$ cat config.mk
export PLATFORM = asap7
export DESIGN_NAME = rps_match_controller_flat
export DESIGN_NICKNAME = d
export VERILOG_FILES = /design/src/rtl/rps_pkg.sv /design/src/rtl/rps_match_controller_if.sv /design/src/rtl/rps_judge.sv /design/src/rtl/rps_match_controller.sv /design/src/flat_wrapper.sv
export SDC_FILE = /design/constraint.sdc
export NUM_CORES = 1
export LEC_CHECK = 0
export BUFFER_PORTS_ARGS = -buffer_cell BUFx4_ASAP7_75t_R
export CAP_MARGIN = 20
export CORE_MARGIN = 1.2
export CORE_UTILIZATION = 50
export CORNER = WC
export CTS_BUF_LIST = BUFx4_ASAP7_75t_R
export DETAILED_ROUTE_END_ITERATION = 8
export GPL_TIMING_DRIVEN = 0
export MAX_ROUTING_LAYER = M5
export PLACE_DENSITY = 0.71
export SETUP_SLACK_MARGIN = 40.0
export SLEW_MARGIN = 20
export SYNTH_ARGS = -nofsm -noshare
export SYNTH_HDL_FRONTEND = slang
export SYNTH_HIERARCHICAL = 1
export SYNTH_MINIMUM_KEEP_SIZE = 0
export SYNTH_SLANG_ARGS = --single-unit
$ cat constraint.sdc
# times in ps, capacitances in fF
create_clock -name clk -period 600 [get_ports clk]
set_clock_uncertainty 20 [all_clocks]
set_input_delay 120 -clock clk [delete_from_list [all_inputs] [get_ports clk]]
set_output_delay 120 -clock clk [all_outputs]
set_load 3 [all_outputs]
$ cat src/rtl/rps_pkg.sv
// Shared move encodings, round results and controller states for the rock-paper-scissors match logic.
package rps_pkg;

   localparam logic [2:0] MOVE_SCISSORS = 3'b001;
   localparam logic [2:0] MOVE_ROCK     = 3'b010;
   localparam logic [2:0] MOVE_PAPER    = 3'b100;

   typedef enum logic [1:0] {
      TIE   = 2'b00,
      A_WIN = 2'b01,
      B_WIN = 2'b10,
      VOID  = 2'b11
   } res_e;

   typedef enum logic [2:0] {
      IDLE    = 3'd0,
      COLLECT = 3'd1,
      JUDGE   = 3'd2,
      REPORT  = 3'd3,
      DONE    = 3'd4
   } state_e;

   // Only the three defined one-hot codes count as playable moves
   function automatic logic is_onehot3(input logic [2:0] m);
      return (m == MOVE_SCISSORS) || (m == MOVE_ROCK) || (m == MOVE_PAPER);
   endfunction

endpackage

$ cat src/rtl/rps_match_controller_if.sv
// Player-facing handshake and score/status bundle of the match controller.
interface rps_match_controller_if #(
   parameter int WIN_TARGET = 2
);

   localparam int SW = $clog2(WIN_TARGET + 1);

   logic          start;
   logic          a_valid;
   logic [2:0]    a_move;
   logic          a_ready;
   logic          b_valid;
   logic [2:0]    b_move;
   logic          b_ready;
   logic          round_done;
   logic [1:0]    round_result;
   logic [SW-1:0] score_a;
   logic [SW-1:0] score_b;
   logic          busy;
   logic          match_done;
   logic [1:0]    match_winner;

   modport master (
      output start, a_valid, a_move, b_valid, b_move,
      input  a_ready, b_ready, round_done, round_result,
             score_a, score_b, busy, match_done, match_winner
   );

   modport slave (
      input  start, a_valid, a_move, b_valid, b_move,
      output a_ready, b_ready, round_done, round_result,
             score_a, score_b, busy, match_done, match_winner
   );

endinterface

$ cat src/rtl/rps_judge.sv
// Combinational round referee: turns the two captured moves into a tie/win/void verdict.
module rps_judge
   import rps_pkg::*;
(
   input  logic [2:0] aMove,
   input  logic [2:0] bMove,
   input  logic       aVld,
   input  logic       bVld,
   output res_e       result
);

   function automatic logic checkTie(input logic [2:0] x, input logic [2:0] y);
      return x == y;
   endfunction

   logic aOk;
   logic bOk;
   logic aBeats;

   // With this one-hot order each move beats the one rotated one place below it,
   // and a missing or illegal move hands the round to a legal opponent
   always_comb begin
      aOk    = aVld && is_onehot3(aMove);
      bOk    = bVld && is_onehot3(bMove);
      aBeats = (aMove == {bMove[1:0], bMove[2]});
      result = VOID;
      if (aOk && bOk) begin
         if (checkTie(aMove, bMove)) begin
            result = TIE;
         end else if (aBeats) begin
            result = A_WIN;
         end else begin
            result = B_WIN;
         end
      end else if (aOk) begin
         result = A_WIN;
      end else if (bOk) begin
         result = B_WIN;
      end
   end

endmodule

$ cat src/rtl/rps_match_controller.sv
// Match sequencer: collects one move per player each round, judges it, keeps score
// and declares the winner once a player reaches WIN_TARGET round wins.
module rps_match_controller
   import rps_pkg::*;
#(
   parameter int WIN_TARGET  = 2,
   parameter int TIMEOUT_CYC = 255
)
(
   input logic                 clk,
   input logic                 rst,
   rps_match_controller_if.slave bus
);

   localparam int SW = $clog2(WIN_TARGET + 1);
   localparam int TW = (TIMEOUT_CYC > 1) ? $clog2(TIMEOUT_CYC) : 1;
   localparam logic [SW-1:0] SCORE_MAX  = SW'(WIN_TARGET);
   localparam logic [TW-1:0] TIMER_LAST = TW'(TIMEOUT_CYC - 1);

   state_e        state;
   logic          aCap;
   logic          bCap;
   logic [2:0]    aMoveReg;
   logic [2:0]    bMoveReg;
   logic [TW-1:0] timer;
   logic [SW-1:0] scoreA;
   logic [SW-1:0] scoreB;
   res_e          roundResult;
   logic          roundDone;
   logic          aReady;
   logic          bReady;
   logic          busy;
   logic          matchDone;
   logic [1:0]    matchWinner;
   res_e          judgeRes;
   logic          aTake;
   logic          bTake;

   assign aTake = bus.a_valid && aReady;
   assign bTake = bus.b_valid && bReady;

   rps_judge judgeInst (
      .aMove  (aMoveReg),
      .bMove  (bMoveReg),
      .aVld   (aCap),
      .bVld   (bCap),
      .result (judgeRes)
   );

   // Whole controller in one registered FSM; every output is a flop so players
   // and the display logic never see combinational glitches
   always_ff @(posedge clk) begin
      if (rst) begin
         state       <= IDLE;
         aCap        <= 1'b0;
         bCap        <= 1'b0;
         aMoveReg    <= '0;
         bMoveReg    <= '0;
         timer       <= '0;
         scoreA      <= '0;
         scoreB      <= '0;
         roundResult <= TIE;
         roundDone   <= 1'b0;
         aReady      <= 1'b0;
         bReady      <= 1'b0;
         busy        <= 1'b0;
         matchDone   <= 1'b0;
         matchWinner <= 2'b00;
      end else begin
         roundDone <= 1'b0;
         case (state)
            IDLE, DONE: begin
               if (bus.start) begin
                  state       <= COLLECT;
                  aCap        <= 1'b0;
                  bCap        <= 1'b0;
                  aMoveReg    <= '0;
                  bMoveReg    <= '0;
                  timer       <= '0;
                  scoreA      <= '0;
                  scoreB      <= '0;
                  aReady      <= 1'b1;
                  bReady      <= 1'b1;
                  busy        <= 1'b1;
                  matchDone   <= 1'b0;
                  matchWinner <= 2'b00;
               end
            end
            COLLECT: begin
               if (aTake) begin
                  aCap     <= 1'b1;
                  aMoveReg <= bus.a_move;
                  aReady   <= 1'b0;
               end
               if (bTake) begin
                  bCap     <= 1'b1;
                  bMoveReg <= bus.b_move;
                  bReady   <= 1'b0;
               end
               // A capture landing on the last allowed cycle still counts in the verdict
               if (((aCap || aTake) && (bCap || bTake)) || (timer == TIMER_LAST)) begin
                  state  <= JUDGE;
                  aReady <= 1'b0;
                  bReady <= 1'b0;
               end else begin
                  timer <= timer + TW'(1);
               end
            end
            JUDGE: begin
               roundResult <= judgeRes;
               roundDone   <= 1'b1;
               if ((judgeRes == A_WIN) && (scoreA != SCORE_MAX)) begin
                  scoreA <= scoreA + SW'(1);
               end
               if ((judgeRes == B_WIN) && (scoreB != SCORE_MAX)) begin
                  scoreB <= scoreB + SW'(1);
               end
               state <= REPORT;
            end
            REPORT: begin
               if ((scoreA == SCORE_MAX) || (scoreB == SCORE_MAX)) begin
                  state       <= DONE;
                  busy        <= 1'b0;
                  matchDone   <= 1'b1;
                  matchWinner <= (scoreA == SCORE_MAX) ? 2'b01 : 2'b10;
               end else begin
                  state    <= COLLECT;
                  aCap     <= 1'b0;
                  bCap     <= 1'b0;
                  aMoveReg <= '0;
                  bMoveReg <= '0;
                  timer    <= '0;
                  aReady   <= 1'b1;
                  bReady   <= 1'b1;
               end
            end
            default: begin
               state <= IDLE;
            end
         endcase
      end
   end

   assign bus.a_ready      = aReady;
   assign bus.b_ready      = bReady;
   assign bus.round_done   = roundDone;
   assign bus.round_result = roundResult;
   assign bus.score_a      = scoreA;
   assign bus.score_b      = scoreB;
   assign bus.busy         = busy;
   assign bus.match_done   = matchDone;
   assign bus.match_winner = matchWinner;

endmodule
$ cat src/flat_wrapper.sv
// flat-port wrapper written by rule: the top's interface ports become plain ports
module rps_match_controller_flat import rps_pkg::*;
#(
   parameter int WIN_TARGET  = 2,
   parameter int TIMEOUT_CYC = 255
)
  (clk, rst, bus_start, bus_a_valid, bus_a_move, bus_b_valid, bus_b_move, bus_a_ready, bus_b_ready, bus_round_done, bus_round_result, bus_score_a, bus_score_b, bus_busy, bus_match_done, bus_match_winner);
  rps_match_controller_if #(.WIN_TARGET(WIN_TARGET)) bus_i ();
  input logic clk;
  input logic rst;
  input wire logic [$bits(bus_i.start)-1:0] bus_start;
  input wire logic [$bits(bus_i.a_valid)-1:0] bus_a_valid;
  input wire logic [$bits(bus_i.a_move)-1:0] bus_a_move;
  input wire logic [$bits(bus_i.b_valid)-1:0] bus_b_valid;
  input wire logic [$bits(bus_i.b_move)-1:0] bus_b_move;
  output wire logic [$bits(bus_i.a_ready)-1:0] bus_a_ready;
  output wire logic [$bits(bus_i.b_ready)-1:0] bus_b_ready;
  output wire logic [$bits(bus_i.round_done)-1:0] bus_round_done;
  output wire logic [$bits(bus_i.round_result)-1:0] bus_round_result;
  output wire logic [$bits(bus_i.score_a)-1:0] bus_score_a;
  output wire logic [$bits(bus_i.score_b)-1:0] bus_score_b;
  output wire logic [$bits(bus_i.busy)-1:0] bus_busy;
  output wire logic [$bits(bus_i.match_done)-1:0] bus_match_done;
  output wire logic [$bits(bus_i.match_winner)-1:0] bus_match_winner;
  assign bus_i.start = bus_start;
  assign bus_i.a_valid = bus_a_valid;
  assign bus_i.a_move = bus_a_move;
  assign bus_i.b_valid = bus_b_valid;
  assign bus_i.b_move = bus_b_move;
  assign bus_a_ready = bus_i.a_ready;
  assign bus_b_ready = bus_i.b_ready;
  assign bus_round_done = bus_i.round_done;
  assign bus_round_result = bus_i.round_result;
  assign bus_score_a = bus_i.score_a;
  assign bus_score_b = bus_i.score_b;
  assign bus_busy = bus_i.busy;
  assign bus_match_done = bus_i.match_done;
  assign bus_match_winner = bus_i.match_winner;
  rps_match_controller #(.WIN_TARGET(WIN_TARGET), .TIMEOUT_CYC(TIMEOUT_CYC)) u_core (.clk(clk), .rst(rst), .bus(bus_i));
endmodule
Yosys cells after proc, flatten, opt, wreduce, memory -nomap -nowiden
Index checks and enable logic that the tools add are counted.

Register bits: 32. Input bits: 11. Output and inout port bits: 13. Logic and storage cells: 124.

Add/sub/neg operators: 3. Equal/unequal tests: 30. Multiplexer cells: 46. Reductions and logical operators: 30.

Operators by type and width (number): two-way mux 8 bit (3); one-hot mux 8 bit (3 select lines) (1); two-way mux 3 bit (7); AND reduction 4 bit (5); two-way mux 2 bit (9); one-hot mux 3 bit (3 select lines) (2); two-way mux 1 bit (14); == test 3 x 2 -> 1 bit, second input constant (4); != test 2 x 1 -> 1 bit, second input constant (6); one-hot mux 1 bit (3 select lines) (4); one-hot mux 2 bit (2 select lines) (3); one-hot mux 3 bit (4 select lines) (1); != test 2 bit, second input constant (5); == test 3 x 1 -> 1 bit, second input constant (3); == test 3 bit, second input constant (3); AND reduction 3 bit (3); adder 8 x 1 -> 8 bit, second input constant (1); == test 8 bit, second input constant (1); logical AND 1 bit (8); logical OR 1 bit (8); == test 2 bit, second input constant (3); == test 3 bit (2); != test 3 x 1 -> 1 bit, second input constant (2); adder 2 x 1 -> 2 bit, second input constant (2); other kinds (7) (9).

Depth between registers and ports, before layout
Gate-level depths: netlist of the first run.

Word-level depth: 11. Mapped depth: 8. Gate-level depth less buffers: 8.

Cells and area by module
Netlist of the first run, hierarchy kept.

Modules (own cells, without submodules): rps_match_controller (instances 1, cells each 220, area an instance 26.229 um^2); rps_judge (instances 1, cells each 18, area an instance 2.508 um^2).

Worst setup path before layout of the first run
No wires, ideal clock.

Path kind: input port to flip-flop. Start: in bus_start. End: reg u_core.aCap. Setup time: 8.5 ps. Arrival time: 417.7 ps. Required time: 571.5 ps. Path slack: 153.8 ps. Stages: 7. Path buffers: 2. Path through: AND3x1 -> BUFx3 -> AOI21x1 -> AO21x1 -> OR2x2 -> OA211x2 -> BUFx2.

Cells in the longest elaborated chain, start to end: 2.

Ends and longest elaborated chain: start, declared (RTL line flat_wrapper.sv:11) `input wire logic [$bits(bus_i.start)-1:0] bus_start;`; != test 2 bit (no line); AND reduction 4 bit (no line); end signal, assigned (RTL line rps_match_controller.sv:55) `aCap <= 1'b0;`; end signal, assigned (RTL line rps_match_controller.sv:75) `aCap <= 1'b0;`; end signal, assigned (RTL line rps_match_controller.sv:91) `aCap <= 1'b1;`; end, declared (RTL line rps_match_controller.sv:21) `logic aCap;`.

No other way between the ends. A chain may end at the register's enable or synchronous reset.

Worst setup path after layout of the first run
Start: reg u_core.state[0]. End: reg u_core.aCap.

Cells in the longest elaborated chain, start to end: 4. Elaborated cells between the ends (all ways): 11. Classes of those cells: eq/ne: 6; mux: 1; reduce/logical: 4.

Ends and longest elaborated chain: start, declared (RTL line rps_match_controller.sv:20) `state_e state;`; start signal, assigned (RTL line rps_match_controller.sv:54) `state <= IDLE;`; start signal, assigned (RTL line rps_match_controller.sv:74) `state <= COLLECT;`; start signal, assigned (RTL line rps_match_controller.sv:102) `state <= JUDGE;`; == test 3 bit / logical NOT 3 bit (equally long branches) (RTL line rps_match_controller.sv:71) `case (state)`; OR reduction 2 bit (RTL line rps_match_controller.sv:71); != test 2 bit (no line) / nonzero test 3 bit (equally long branches); AND reduction 4 bit (no line).

Parallel ways exist; a longest one is shown, timed or not.

==> summary.txt, run 1 <==
Status
  – Status: completed

Worst setup path
  – Critical R2R Launch: u_core/state[0]$_SDFFE_PP0P_
  – Critical path data arrival time: approximately 540 ps
  – CP required: 655 ps
  – WS Path Type: reg -> reg
  – CP startpoint kind: register
  – Launch point of the worst path: u_core/state[0]$_SDFFE_PP0P_
  – Crit path capture type: register
  – Critical Path Fanout Max: 10

Floorplanning
  – I/O pins: 24
  – Initial core utilization: approximately 53%
  – Area of the die: 99.6 um^2
  – Die H: about 10 um
  – Die Wd: between 9 and 10 um
  – Core area: 54.7 um^2
  – Row count: 27

Logic synthesis
  – Sequential-to-total area share from yosys stat: ~32%
  – Yosys cell types: 35
  – Post-Syn Nets: 249
  – Yosys Warn Count: 34
  – Syn Area/Cell: 0.121 um^2
  – Post-Syn Area: between 20 and 30 um^2
  – Synthesized flop and latch total: 32
  – Cells after Synth: about 240

Clocking
  – Post-cts resize count: 0
  – H-tree lvl count: 2
  – Setup Buffers After CTS: 0
  – CTS tree: done
  – Clock sinks: 32
  – Hold buffers post-CTS: 0
  – CTS Buf Count: 5
  – Skew-Pair Late Insertion Delay: 79 ps
  – Max clock buf depth: 2
  – Clock Tree Root: BUFx4
  – Clock transition at path regs: about 32 ps

Timing
  – Aggregate negative setup slack: 0 ps
  – Fin. Hold Viols: 0
  – Max-slew violations: 0
  – Unrepaired setup endpoints after global routing: false
  – Final setup viols: 0
  – Fin crit period: roughly 480 ps
  – FMAX: 2080 MHz
  – Slew at the pin with the worst max-slew slack: 126 ps
  – Fin crit share: about four fifths
  – Max transition margin: about three fifths

Layout
  – Fillers: 332
  – Share of cells above drive strength 1: 37.7%
  – Final instance area: roughly 33 um^2
  – Antenna cells: 0
  – Syn-to-layout area delta: 15.7%
  – Final net count: ~280

Placed design
  – DP Wirelength: about 380 um
  – Port bufs: 22
  – Gp weighted congestion: 0.647
  – Dpl cell area: around 33 um^2

Route
  – DRT Pass-1 Iters: 3
  – DR WL/cell: roughly 1.6 um
  – DRC viols: 0
  – Post-DR vias/cell: approximately 6.7
  – Via count: around 2100
  – 1st-iter DRT viols: 31
  – Total wire length: roughly 530 um
  – Antenna-violating nets left: 0

Pwr
  – Leakage power total: roughly 450 nW
  – Clk network pwr share: approximately 28%
  – Sequential share of power: between 40% and 50%
  – Cell Pwr Density: approximately 3300 nW/um^2
  – Sw Share: 29.2%
  – Internal power: roughly 78 uW
  – Comb pwr share: 23.8%
  – Peak VDD IR: ~0.96 mV
  – Net Switching: about 32 uW

GRT
  – Total track usage: 8.80%
  – Residual overflow from global routing: 0
  – Pin count of the biggest net entering global routing: 11
  – Vias in the first global route: between 1500 and 2000
  – First-pass GRT wire length: just under 900 um

Hold path
  – Type of the most critical hold path: in -> reg
  – Hold Startpoint: bus_a_valid

Run
  – Maxcap violations: 0
cells by family after synthesis:
family | Yosys count | synth area share, %
and+or+nand+nor | 71 | 22.8
AOI/OAI and AO/OA | 65 | 27.4
buffers and inverters | 61 | 12.1
DFF | 32 | 32.5
xor gates and xnor gates | 9 | 5.18
cells in the mapped netlist:
master	n	share of area, %
OAI21x1	3	1.2
NOR3x1	1	0.56
OR2x4	1	0.41
XNOR2x1	1	0.61
AOI221x1	2	1.4
AO22x1	1	0.46
XOR2x2	5	2.8
AOI21x1	8	3.2
OA211x2	10	4.1
NAND2x1	9	2.7
BUFx2	17	4.3
OAI22x1	2	1.0
AO221x1	6	3.0
BUFx6f	2	1.0
NOR2x1	8	2.4
AO211x2	2	1.6
OR3x1	10	3.0
AO31x2	1	0.81
INVx3	1	0.25
AND2x2	7	2.1
INVx1	39	5.9
AND5x1	2	0.81
AO21x1	10	3.0
OR5x1	1	0.41
OA21x2	15	5.3
XNOR2x2	1	0.56
AO32x1	4	1.6
AND4x1	4	1.4
OR2x2	6	1.8
BUFx3	2	0.61
DFFHQNx1	32	32
OR4x1	6	2.1
XOR2x1	2	1.2
AO221x2	1	0.56
AND3x1	16	4.9
registers in the layout, summed over array words and instances, names as in the netlist, 2 cells and up:
name                     flops
u_core/bus.round_result      2
u_core/aMoveReg              3
u_core/bus.score_a           2
u_core/bMoveReg              3
u_core/timer                 8
u_core/state                 3
u_core/bus.match_winner      2
u_core/bus.score_b           2
through the flow:
step / setup slack, ps / total power, mW / hold slack (ps) / cells / util (%)
2_1_floorplan: 154 / 0.0764 / 73.5 / 238 / -
3_3_place_gp: 85.5 / 0.0815 / 76.4 / 314 / 59.5
3_5_place_dp: 84.7 / 0.0816 / 77.0 / 314 / 59.5
4_1_cts: 126 / 0.111 / 72.4 / 322 / 60.8
5_1_grt: 104 / 0.114 / 72.8 / 322 / 60.8
6_report: 119 / 0.110 / 74.3 / 322 / 60.8
metal layers:
metal | up-vias | GRT usage (%) | routed length (um)
M6 | 0 | - | 0
M7 | - | - | 0
M1 | 869 | - | -
M3 | 99 | 12.9 | 250
M5 | 0 | 1.70 | 12
M2 | 1164 | 16.3 | 235
M4 | 16 | 1.96 | 30
cell type report:
| cell class | count | area, um^2 | area share (%) |
|---|---|---|---|
| buffer | 21 | 1.71 | 5.13 |
| clock buffer | 5 | 0.510 | 1.53 |
| clock inverter | 3 | 0.190 | 0.570 |
| inverter | 40 | 1.78 | 5.35 |
| multi-input combinational | 145 | 15.9 | 47.9 |
| sequential | 32 | 9.33 | 28.1 |
| tap | 54 | 1.57 | 4.73 |
| timing repair buffer | 22 | 2.25 | 6.75 |
power by group through the flow:
stage | sequential (mW) | clock (mW) | combinational (mW)
5_1_grt | 0.0536 | 0.0326 | 0.0276
4_1_cts | 0.0535 | 0.0313 | 0.0262
2_1_floorplan | 0.0553 | 0 | 0.0211
6_report | 0.0535 | 0.0306 | 0.0263
3_3_place_gp | 0.0554 | 0 | 0.0261
3_5_place_dp | 0.0554 | 0 | 0.0262
critical path, stage by stage (launching register included):
cell	delay [ps]
DFFHQNx1	105
INVx1	45
AND3x1	84
BUFx2	70
AOI221x1	55
OA211x2	66
BUFx2	30
path summary, 6_finish.rpt:
kind,end,slack (ps),cells past startpoint
setup / recovery,u_core/aCap$_SDFFE_PP0P_,119,6
hold reg to reg,u_core/bus.score_b[1]$_SDFFE_PP0P_,78,2
setup reg to reg,u_core/aCap$_SDFFE_PP0P_,119,6
hold / removal,u_core/bus.a_ready$_SDFFE_PP0P_,74,3
cell usage in the layout (no fill, tap or decap), drive strengths merged:
cell type / Yosys / layout
AND2: 7 / 7
AND3: 16 / 16
AND4: 4 / 4
AND5: 2 / 2
AO21: 10 / 10
AO211: 2 / 2
AO22: 1 / 1
AO221: 7 / 7
AO31: 1 / 1
AO32: 4 / 4
AOI21: 8 / 8
AOI221: 2 / 2
BUF: 21 / 48
DFFHQN: 32 / 32
INV: 40 / 43
NAND2: 9 / 9
NOR2: 8 / 8
NOR3: 1 / 1
OA21: 15 / 15
OA211: 10 / 10
OAI21: 3 / 3
OAI22: 2 / 2
OR2: 7 / 7
OR3: 10 / 10
OR4: 6 / 6
OR5: 1 / 1
XNOR2: 2 / 2
XOR2: 7 / 7
(Power assumes the default switching activity.)
==> inputs of run 2 (changes only) <==
--- a/config.mk
+++ b/config.mk
@@ -14,7 +14,7 @@
 export DETAILED_ROUTE_END_ITERATION = 8
 export GPL_TIMING_DRIVEN = 0
 export MAX_ROUTING_LAYER = M5
-export PLACE_DENSITY = 0.71
+export PLACE_DENSITY = 0.74
 export SETUP_SLACK_MARGIN = 40.0
 export SLEW_MARGIN = 20
 export SYNTH_ARGS = -nofsm -noshare
==> constraint.sdc (replaced) <==
# times in ps, capacitances in fF
create_clock -name clk -period 400 [get_ports clk]
set_clock_uncertainty 20 [all_clocks]
set_input_delay 80 -clock clk [delete_from_list [all_inputs] [get_ports clk]]
set_output_delay 80 -clock clk [all_outputs]
set_load 3 [all_outputs]
==> run 2 against run 1 <==
Against the previous run: the run now ends with setup timing unresolved; sequential power rose by 50%; non-clock buffer count grew 38; utilization increased by 7.7 points; power is 55% higher; sequential cell count did not move; first-iteration DRC count grew 39%; clock power rose by 43%; fmax grew 12%; wire length up 12%; register-to-register slack worse by 150 ps; combinational power is 81% higher.
==> summary.txt, run 2 (synthesis gave the netlist of run 1 again) <==
Status
  – Status: finished, violations left
  – Failing checks: setup timing

Clocking
  – Skew-Pair Late Insertion Delay: 78 ps (about the same)
  – H-tree lvl count: 2 (unchanged)
  – Clock Tree Root: BUFx4
  – CTS Buf Count: 5 (unchanged)
  – Max clock buf depth: 2 (unchanged)
  – CTS tree: done
  – Clock transition at path regs: 31 ps (about the same)
  – Clock sinks: 32 (unchanged)

Route
  – Total wire length: 593 um (+12%)
  – DRT Pass-1 Iters: 4 (+1)
  – DRC viols: 0 (unchanged)
  – WL M4: 56 um (+87%)
  – 1st-iter DRT viols: 43 (+39%)
  – Post-DR vias/cell: 6.55 (-1.8%)
  – Via count: 2359 (+9.8%)
  – Routed wl M3: 285 um (+14%)
  – Routed M2 length: 237 um (+0.85%)
  – DR WL/cell: 1.65 um (+0.46%)
  – Antenna-violating nets left: 0 (unchanged)

Worst setup path
  – CP startpoint kind: register
  – WS Path Type: reg -> reg
  – CP max stage delay: 84 ps (-21 ps)
  – Critical path data arrival time: 488 ps (-48 ps)
  – Critical R2R Launch: u_core/timer[1]$_SDFFE_PP0P_
  – Worst R2R Setup Slack: -30 ps (-149 ps)
  – Crit path capture type: register
  – Crit path cell chain: BUFx6f, OR4x1, OR4x1, OA211x2, BUFx6f, AND4x1, AO221x2
  – CP required: 458 ps (-197 ps)
  – CP max stage cell: DFFHQNx1
  – Critical Path Fanout Max: 9 (-1)
  – Worst Reg-to-Reg Cells: 7 (+1)
  – Capturing point of the worst reg2reg path: u_core/timer[1]$_SDFFE_PP0P_

Placed design
  – Gp weighted congestion: 0.642 (-0.73%)
  – Port bufs: 22 (unchanged)
  – DP Wirelength: 378 um (-1.3%)
  – Pre-CTS setup slack: -72.2 ps (-157 ps)

GRT
  – Pin count of the biggest net entering global routing: 11 (unchanged)
  – Residual overflow from global routing: 0 (unchanged)
  – Total track usage: 9.64% (+0.84 points)
  – Vias in the first global route: 2110 (+9.3%)
  – First-pass GRT wire length: 970 um (+11%)

Layout
  – Share of cells above drive strength 1: 50.0% (+12 points)
  – Commonest non-fill, non-tap cells in the layout: DFFHQNx1, INVx1, BUFx2
  – Final Util: 68.5% (+7.7 points)
  – Most common cell after layout, fill and taps aside: DFFHQNx1
  – Syn-to-layout area delta: 30.4%
  – Antenna cells: 0 (unchanged)
  – Most flops, register: u_core/timer
  – Final net count: 317 (+14%)
  – Max FFs per register: 8 (unchanged)

Timing
  – Fin crit period: 430 ps (-50.9 ps)
  – FMAX: 2320 MHz (+12%)
  – Max-slew violations: 0 (unchanged)
  – Slew at the pin with the worst max-slew slack: 102 ps (-24.1 ps)
  – Max transition margin: 68.2% (+7.5 points)
  – Final hold slack: 33.5 ps (-40.8 ps)
  – Unrepaired setup endpoints after global routing: true
  – Fin crit share: 108% (+27 points)
  – Final setup viols: 16 (+16)
  – Fin. Hold Viols: 0 (unchanged)
  – Final worst slack: -30.3 ps (-149 ps)

Hold path
  – Type of the most critical hold path: in -> reg
  – Hold depth: 3 (unchanged)
  – Hold Startpoint: bus_a_valid
  – WHS Endpoint: u_core/bus.a_ready$_SDFFE_PP0P_

Floorplanning
  – Area of the die: 99.6 um^2 (unchanged)
  – I/O pins: 24 (unchanged)
  – Die Wd: 9.98 um (unchanged)
  – Row count: 27 (unchanged)
  – Die H: 9.98 um (unchanged)
  – Core area: 54.7 um^2 (unchanged)
  – Initial core utilization: 52.5% (unchanged)

Pwr
  – Cell Pwr Density: 4580 nW/um^2 (+38%)
  – Leakage power total: 574 nW (+29%)
  – Peak VDD IR: 1.20 mV (+25%)

Run
  – Maxcap violations: 0 (unchanged)
==> run 2: cell types whose count changed in the layout (fill, tap and decap cells not counted), moves of 2 or more <==
cell,previous run,this run
BUFx2,17,27
INVx2,2,11
AND3x4,0,2
BUFx3,2,21
BUFx6f,2,11
INVx1,39,28
AND3x1,16,14
==> run 2: layer usage <==
metal,share of wire [%],track usage (%)
M7,0,-
M6,0,-
M5,2.4,1.78
M4,9.4,1.80
M3,48,14.5
M2,40,17.8
==> run 2: critical path: cells and delay by family, from the launching register on <==
family / cells / cell delay, ps
and+or+nand+nor: 3 / 145
AOI/OAI and AO/OA: 2 / 114
DFF: 1 / 84
buffers and inverters: 2 / 67
==> run 2: worst max-delay path by stage <==
stage,from,end,slack [ps],depth (start not counted)
after floorplan,u_core/state[1]$_SDFFE_PP0P_,u_core/aCap$_SDFFE_PP0P_,-32,7
after global placement,bus_start,u_core/aCap$_SDFFE_PP0P_,-71,8
after CTS,u_core/timer[1]$_SDFFE_PP0P_,u_core/timer[1]$_SDFFE_PP0P_,-30,7
after global routing,u_core/timer[1]$_SDFFE_PP0P_,u_core/timer[1]$_SDFFE_PP0P_,-40,7
final,u_core/timer[1]$_SDFFE_PP0P_,u_core/timer[1]$_SDFFE_PP0P_,-30,7
after detailed placement,bus_start,u_core/aCap$_SDFFE_PP0P_,-72,8
==> run 2: area by class of cell <==
type / instances / area, um^2
Timing Repair Buffer: 60 / 5.57
Clock buffer: 5 / 0.510
Sequential cell: 32 / 9.33
Buffer: 21 / 2.10
Fill cell: 290 / 17.2
Multi-Input combinational cell: 146 / 16.3
Tap cell: 54 / 1.57
Clock inverter: 2 / 0.117
Inverter: 40 / 1.98
==> run 2: power by group <==
part           internal (mW)  switching (mW)
Sequential            0.0785         0.00162
Clock                 0.0187          0.0251
Combinational         0.0242          0.0229
==> run 2: through the flow <==
| stage | std cells | setup TNS, ps | cell area [um^2] | total power [mW] |
|---|---|---|---|---|
| finish | 360 | -266 | 37.5 | 0.172 |
| global route | 360 | -442 | 37.5 | 0.177 |
| CTS | 353 | -239 | 36.9 | 0.171 |
| detailed placement | 314 | -810 | 32.7 | 0.123 |
| global placement | 314 | -773 | 32.7 | 0.122 |
| floorplan | 238 | -297 | 28.9 | 0.115 |
==> run 2: what timing repair did <==
item / 4_1_cts / 5_1_grt
setup endpoints to repair: 30 / 28
gates resized for setup: 24 / 7
pin swaps: 22 / 3
setup buffers: 30 / 7
gates cloned: 2 / 0
hold buffers: 0 / 0
==> inputs of run 3 (changes only) <==
--- a/config.mk
+++ b/config.mk
@@ -15,10 +15,7 @@
 export GPL_TIMING_DRIVEN = 0
 export MAX_ROUTING_LAYER = M5
 export PLACE_DENSITY = 0.74
-export SETUP_SLACK_MARGIN = 40.0
 export SLEW_MARGIN = 20
 export SYNTH_ARGS = -nofsm -noshare
 export SYNTH_HDL_FRONTEND = slang
-export SYNTH_HIERARCHICAL = 1
-export SYNTH_MINIMUM_KEEP_SIZE = 0
 export SYNTH_SLANG_ARGS = --single-unit
==> run 3 against run 2 <==
Against the previous run: clock power is 13% higher; global-route usage down 1.3 points; the flow still finishes with violations (setup timing); wire length is 16% lower; non-clock buffer count is 18 lower; largest cell class unchanged.
==> summary.txt, run 3 <==
Logic synthesis
  – Cells after Synth: 215 (-9.7%)
  – Post-synthesis xor/xnor area fraction: 7.21% (+2.0 points)
  – Main combinational cell family by area after synthesis: compound AO/OA/AOI/OAI gates
  – Yosys cell types: 31 (-11%)
  – Post-Syn Area: 26.9 um^2 (-6.4%)
  – Top cell type's share of synthesized area: 34.7% (+2.2 points)
  – Main flop type after synthesis: DFFHQNx1
  – Compound-cell area share of the yosys netlist: 26.3% (-1.2 points)
  – Synthesized flop and latch total: 32 (unchanged)
  – Yosys Warn Count: 1 (-97%)
  – Async S/R FF share, synth: 0% (unchanged)
  – Leading area contributor after synthesis: DFFHQNx1
  – Post-Syn Nets: 226 (-9.2%)
  – Top cells by count, synth: DFFHQNx1, INVx1, OA21x2
  – Adder-cell area share of the yosys netlist: 0% (unchanged)
  – Simple-Gate Fraction of Synth Area: 23.7% (+0.91 points)
  – Area contributors post-synth: DFFHQNx1, OA21x2, XOR2x2
  – Syn Area/Cell: 0.125 um^2 (+3.6%)
  – Top-count cell post-synth: DFFHQNx1
  – Sequential-to-total area share from yosys stat: 34.7% (+2.2 points)

Placed design
  – Port bufs: 23 (+4.5%)
  – Gp weighted congestion: 0.555 (-14%)
  – DP Wirelength: 350 um (-7.4%)
  – DP Cell Count: 290 (-7.6%)
  – Dpl cell area: 30.8 um^2 (-5.8%)
  – Pre-CTS setup slack: -82.4 ps (-10.3 ps)

GRT
  – Total track usage: 8.35% (-1.3 points)
  – First-pass GRT wire length: 812 um (-16%)
  – Vias in the first global route: 1858 (-12%)
  – Residual overflow from global routing: 0 (unchanged)
  – Pin count of the biggest net entering global routing: 11 (unchanged)

Pwr
  – Leakage power total: 490 nW (-15%)
  – Internal power: 125 uW (+2.7%)
  – Cell Pwr Density: 5020 nW/um^2 (+9.7%)
  – Peak VDD IR: 1.42 mV (+19%)
  – Comb pwr share: 24.0% (-3.7 points)
  – Tot Pwr: 172 uW (about the same)
  – Net Switching: 46.4 uW (-6.5%)
  – Sw Share: 27.1% (-1.9 points)
  – Clk network pwr share: 29.0% (+3.5 points)
  – Sequential share of power: 47.1% (+0.4 points)

Timing
  – Max transition margin: 72.5% (+4.3 points)
  – Final worst slack: -29.7 ps (+0.603 ps)
  – FMAX: 2330 MHz (+0.14%)
  – Fin. Hold Viols: 0 (unchanged)
  – Final setup viols: 16 (unchanged)
  – Unrepaired setup endpoints after global routing: true
  – Slew at the pin with the worst max-slew slack: 88.1 ps (-13.8 ps)
  – Final hold slack: 27.0 ps (-6.51 ps)
  – Max-slew violations: 0 (unchanged)
  – Fin crit period: 430 ps (-0.603 ps)
  – Fin crit share: 107% (-0.15 points)

Floorplanning
  – I/O pins: 24 (unchanged)
  – Die Wd: 9.73 um (-2.5%)
  – Die H: 9.73 um (-2.5%)
  – Row count: 26 (-3.7%)
  – Core area: 51.2 um^2 (-6.5%)
  – Area of the die: 94.8 um^2 (-4.9%)
  – Initial core utilization: 52.6% (about the same)

Layout
  – Commonest non-fill, non-tap cells in the layout: DFFHQNx1, BUFx4, INVx1
  – Antenna cells: 0 (unchanged)
  – Final net count: 286 (-9.8%)
  – Most flops, register: u_core.timer
  – Syn-to-layout area delta: 27.0%
  – Max FFs per register: 8 (unchanged)
  – Share of cells above drive strength 1: 48.2% (-1.8 points)
  – Final instance area: 34.2 um^2 (-8.9%)
  – Fin cells: 328 (-8.9%)
  – Most common cell after layout, fill and taps aside: DFFHQNx1

Worst setup path
  – Crit path capture type: register
  – Crit path cell chain: OR4x1, OR5x1, BUFx3, OAI21x1, OR5x1, XOR2x2, AND2x2
  – Most frequent CP cell: OR5x1
  – CP required: 443 ps (-15 ps)
  – CP startpoint kind: register
  – Cell count along the critical path: 7 (unchanged)
  – WS Path Type: reg -> reg
  – CP bufs+invs: 1 (-1)
  – CP max stage delay: 95 ps (+11 ps)
  – Critical Path Fanout Max: 6 (-3)
  – CP max stage cell: DFFHQNx1
  – Critical path data arrival time: 472 ps (-16 ps)
  – Worst path top cell family by delay: simple AND/OR/NAND/NOR gates
  – Worst Reg-to-Reg Cells: 7 (unchanged)

Status
  – Status: finished, violations left
  – Failing checks: setup timing

Clocking
  – Clock transition at path regs: 31 ps (about the same)
  – Clock sinks: 32 (unchanged)
  – Hold buffers post-CTS: 0 (unchanged)
  – Skew-Pair Late Insertion Delay: 78 ps (about the same)
  – CTS Buf Count: 5 (unchanged)
  – Clock Tree Root: BUFx4
  – H-tree lvl count: 2 (unchanged)
  – Max clock buf depth: 2 (unchanged)
  – CTS tree: done

Route
  – DR WL/cell: 1.52 um (-7.8%)
  – 1st-iter DRT viols: 33 (-23%)
  – DRT Pass-1 Iters: 2 (-2)
  – Post-DR vias/cell: 6.19 (-5.6%)
  – DRC viols: 0 (unchanged)
  – Via count: 2030 (-14%)
  – Total wire length: 498 um (-16%)
  – Antenna-violating nets left: 0 (unchanged)

Hold path
  – Hold depth: 3 (unchanged)
  – Type of the most critical hold path: in -> reg

Run
  – Maxcap violations: 0 (unchanged)
==> run 3: final timing paths <==
| check | to | slack, ps | start |
|---|---|---|---|
| worst max-delay path | u_core.timer[3]$_SDFFE_PP0P_ | -30 | u_core.timer[5]$_SDFFE_PP0P_ |
| worst min-delay path | u_core.bus.score_a[1]$_SDFFE_PP0P_ | 27 | rst |
| worst max register to register | u_core.timer[3]$_SDFFE_PP0P_ | -30 | u_core.timer[5]$_SDFFE_PP0P_ |
| worst min register to register | u_core.bus.round_result[0]$_SDFFE_PP0P_ | 68 | u_core.bus.round_result[0]$_SDFFE_PP0P_ |
==> run 3: cell families after synthesis <==
kind of cell / after synthesis
AOI/OAI and AO/OA: 60
xor gates and xnor gates: 12
buffers and inverters: 41
DFF: 32
and+or+nand+nor: 70
==> run 3: timing repair <==
action	4_1_cts	5_1_grt
setup endpoints to repair	24	23
pin swaps	21	16
gates resized for setup	7	2
setup buffers	23	9
==> run 3: worst register-to-register path, stage delays in order, from the launching register on <==
cell      delay (ps)
DFFHQNx1          95
OR4x1             63
OR5x1             67
BUFx3             35
OAI21x1           24
OR5x1             51
XOR2x2            33
AND2x2            28
==> run 3: layout make-up <==
class / count / area [um^2]
fill: 300 / 17.0
multi-input combinational: 142 / 15.5
sequential: 32 / 9.33
timing repair buffer: 55 / 4.87
tap: 52 / 1.52
inverter: 31 / 1.39
buffer: 8 / 0.831
clock buffer: 7 / 0.714
clock inverter: 1 / 0.0583
==> run 3: power groups by stage <==
stage	combinational (mW)	sequential, mW	clock (mW)
2_1_floorplan	0.0278	0.0839	0
3_3_place_gp	0.0353	0.0842	0
3_5_place_dp	0.0356	0.0842	0
4_1_cts	0.0405	0.0807	0.0504
5_1_grt	0.0434	0.0809	0.0527
6_report	0.0411	0.0808	0.0497
==> run 3: through the flow <==
step	TNS (ps)	util (%)
6_report	-251	66.8
5_1_grt	-475	66.8
4_1_cts	-253	65.3
3_5_place_dp	-722	60.2
3_3_place_gp	-688	60.2
2_1_floorplan	-250	-
==> run 3: layer usage <==
metal / wire length, um / GRT usage, % / share of wire (%)
M2: 221 / 14.6 / 44
M3: 236 / 12.4 / 47
M4: 28 / 2.05 / 5.6
M5: 12 / 2.17 / 2.4
M6: 0 / - / 0
M7: 0 / - / 0
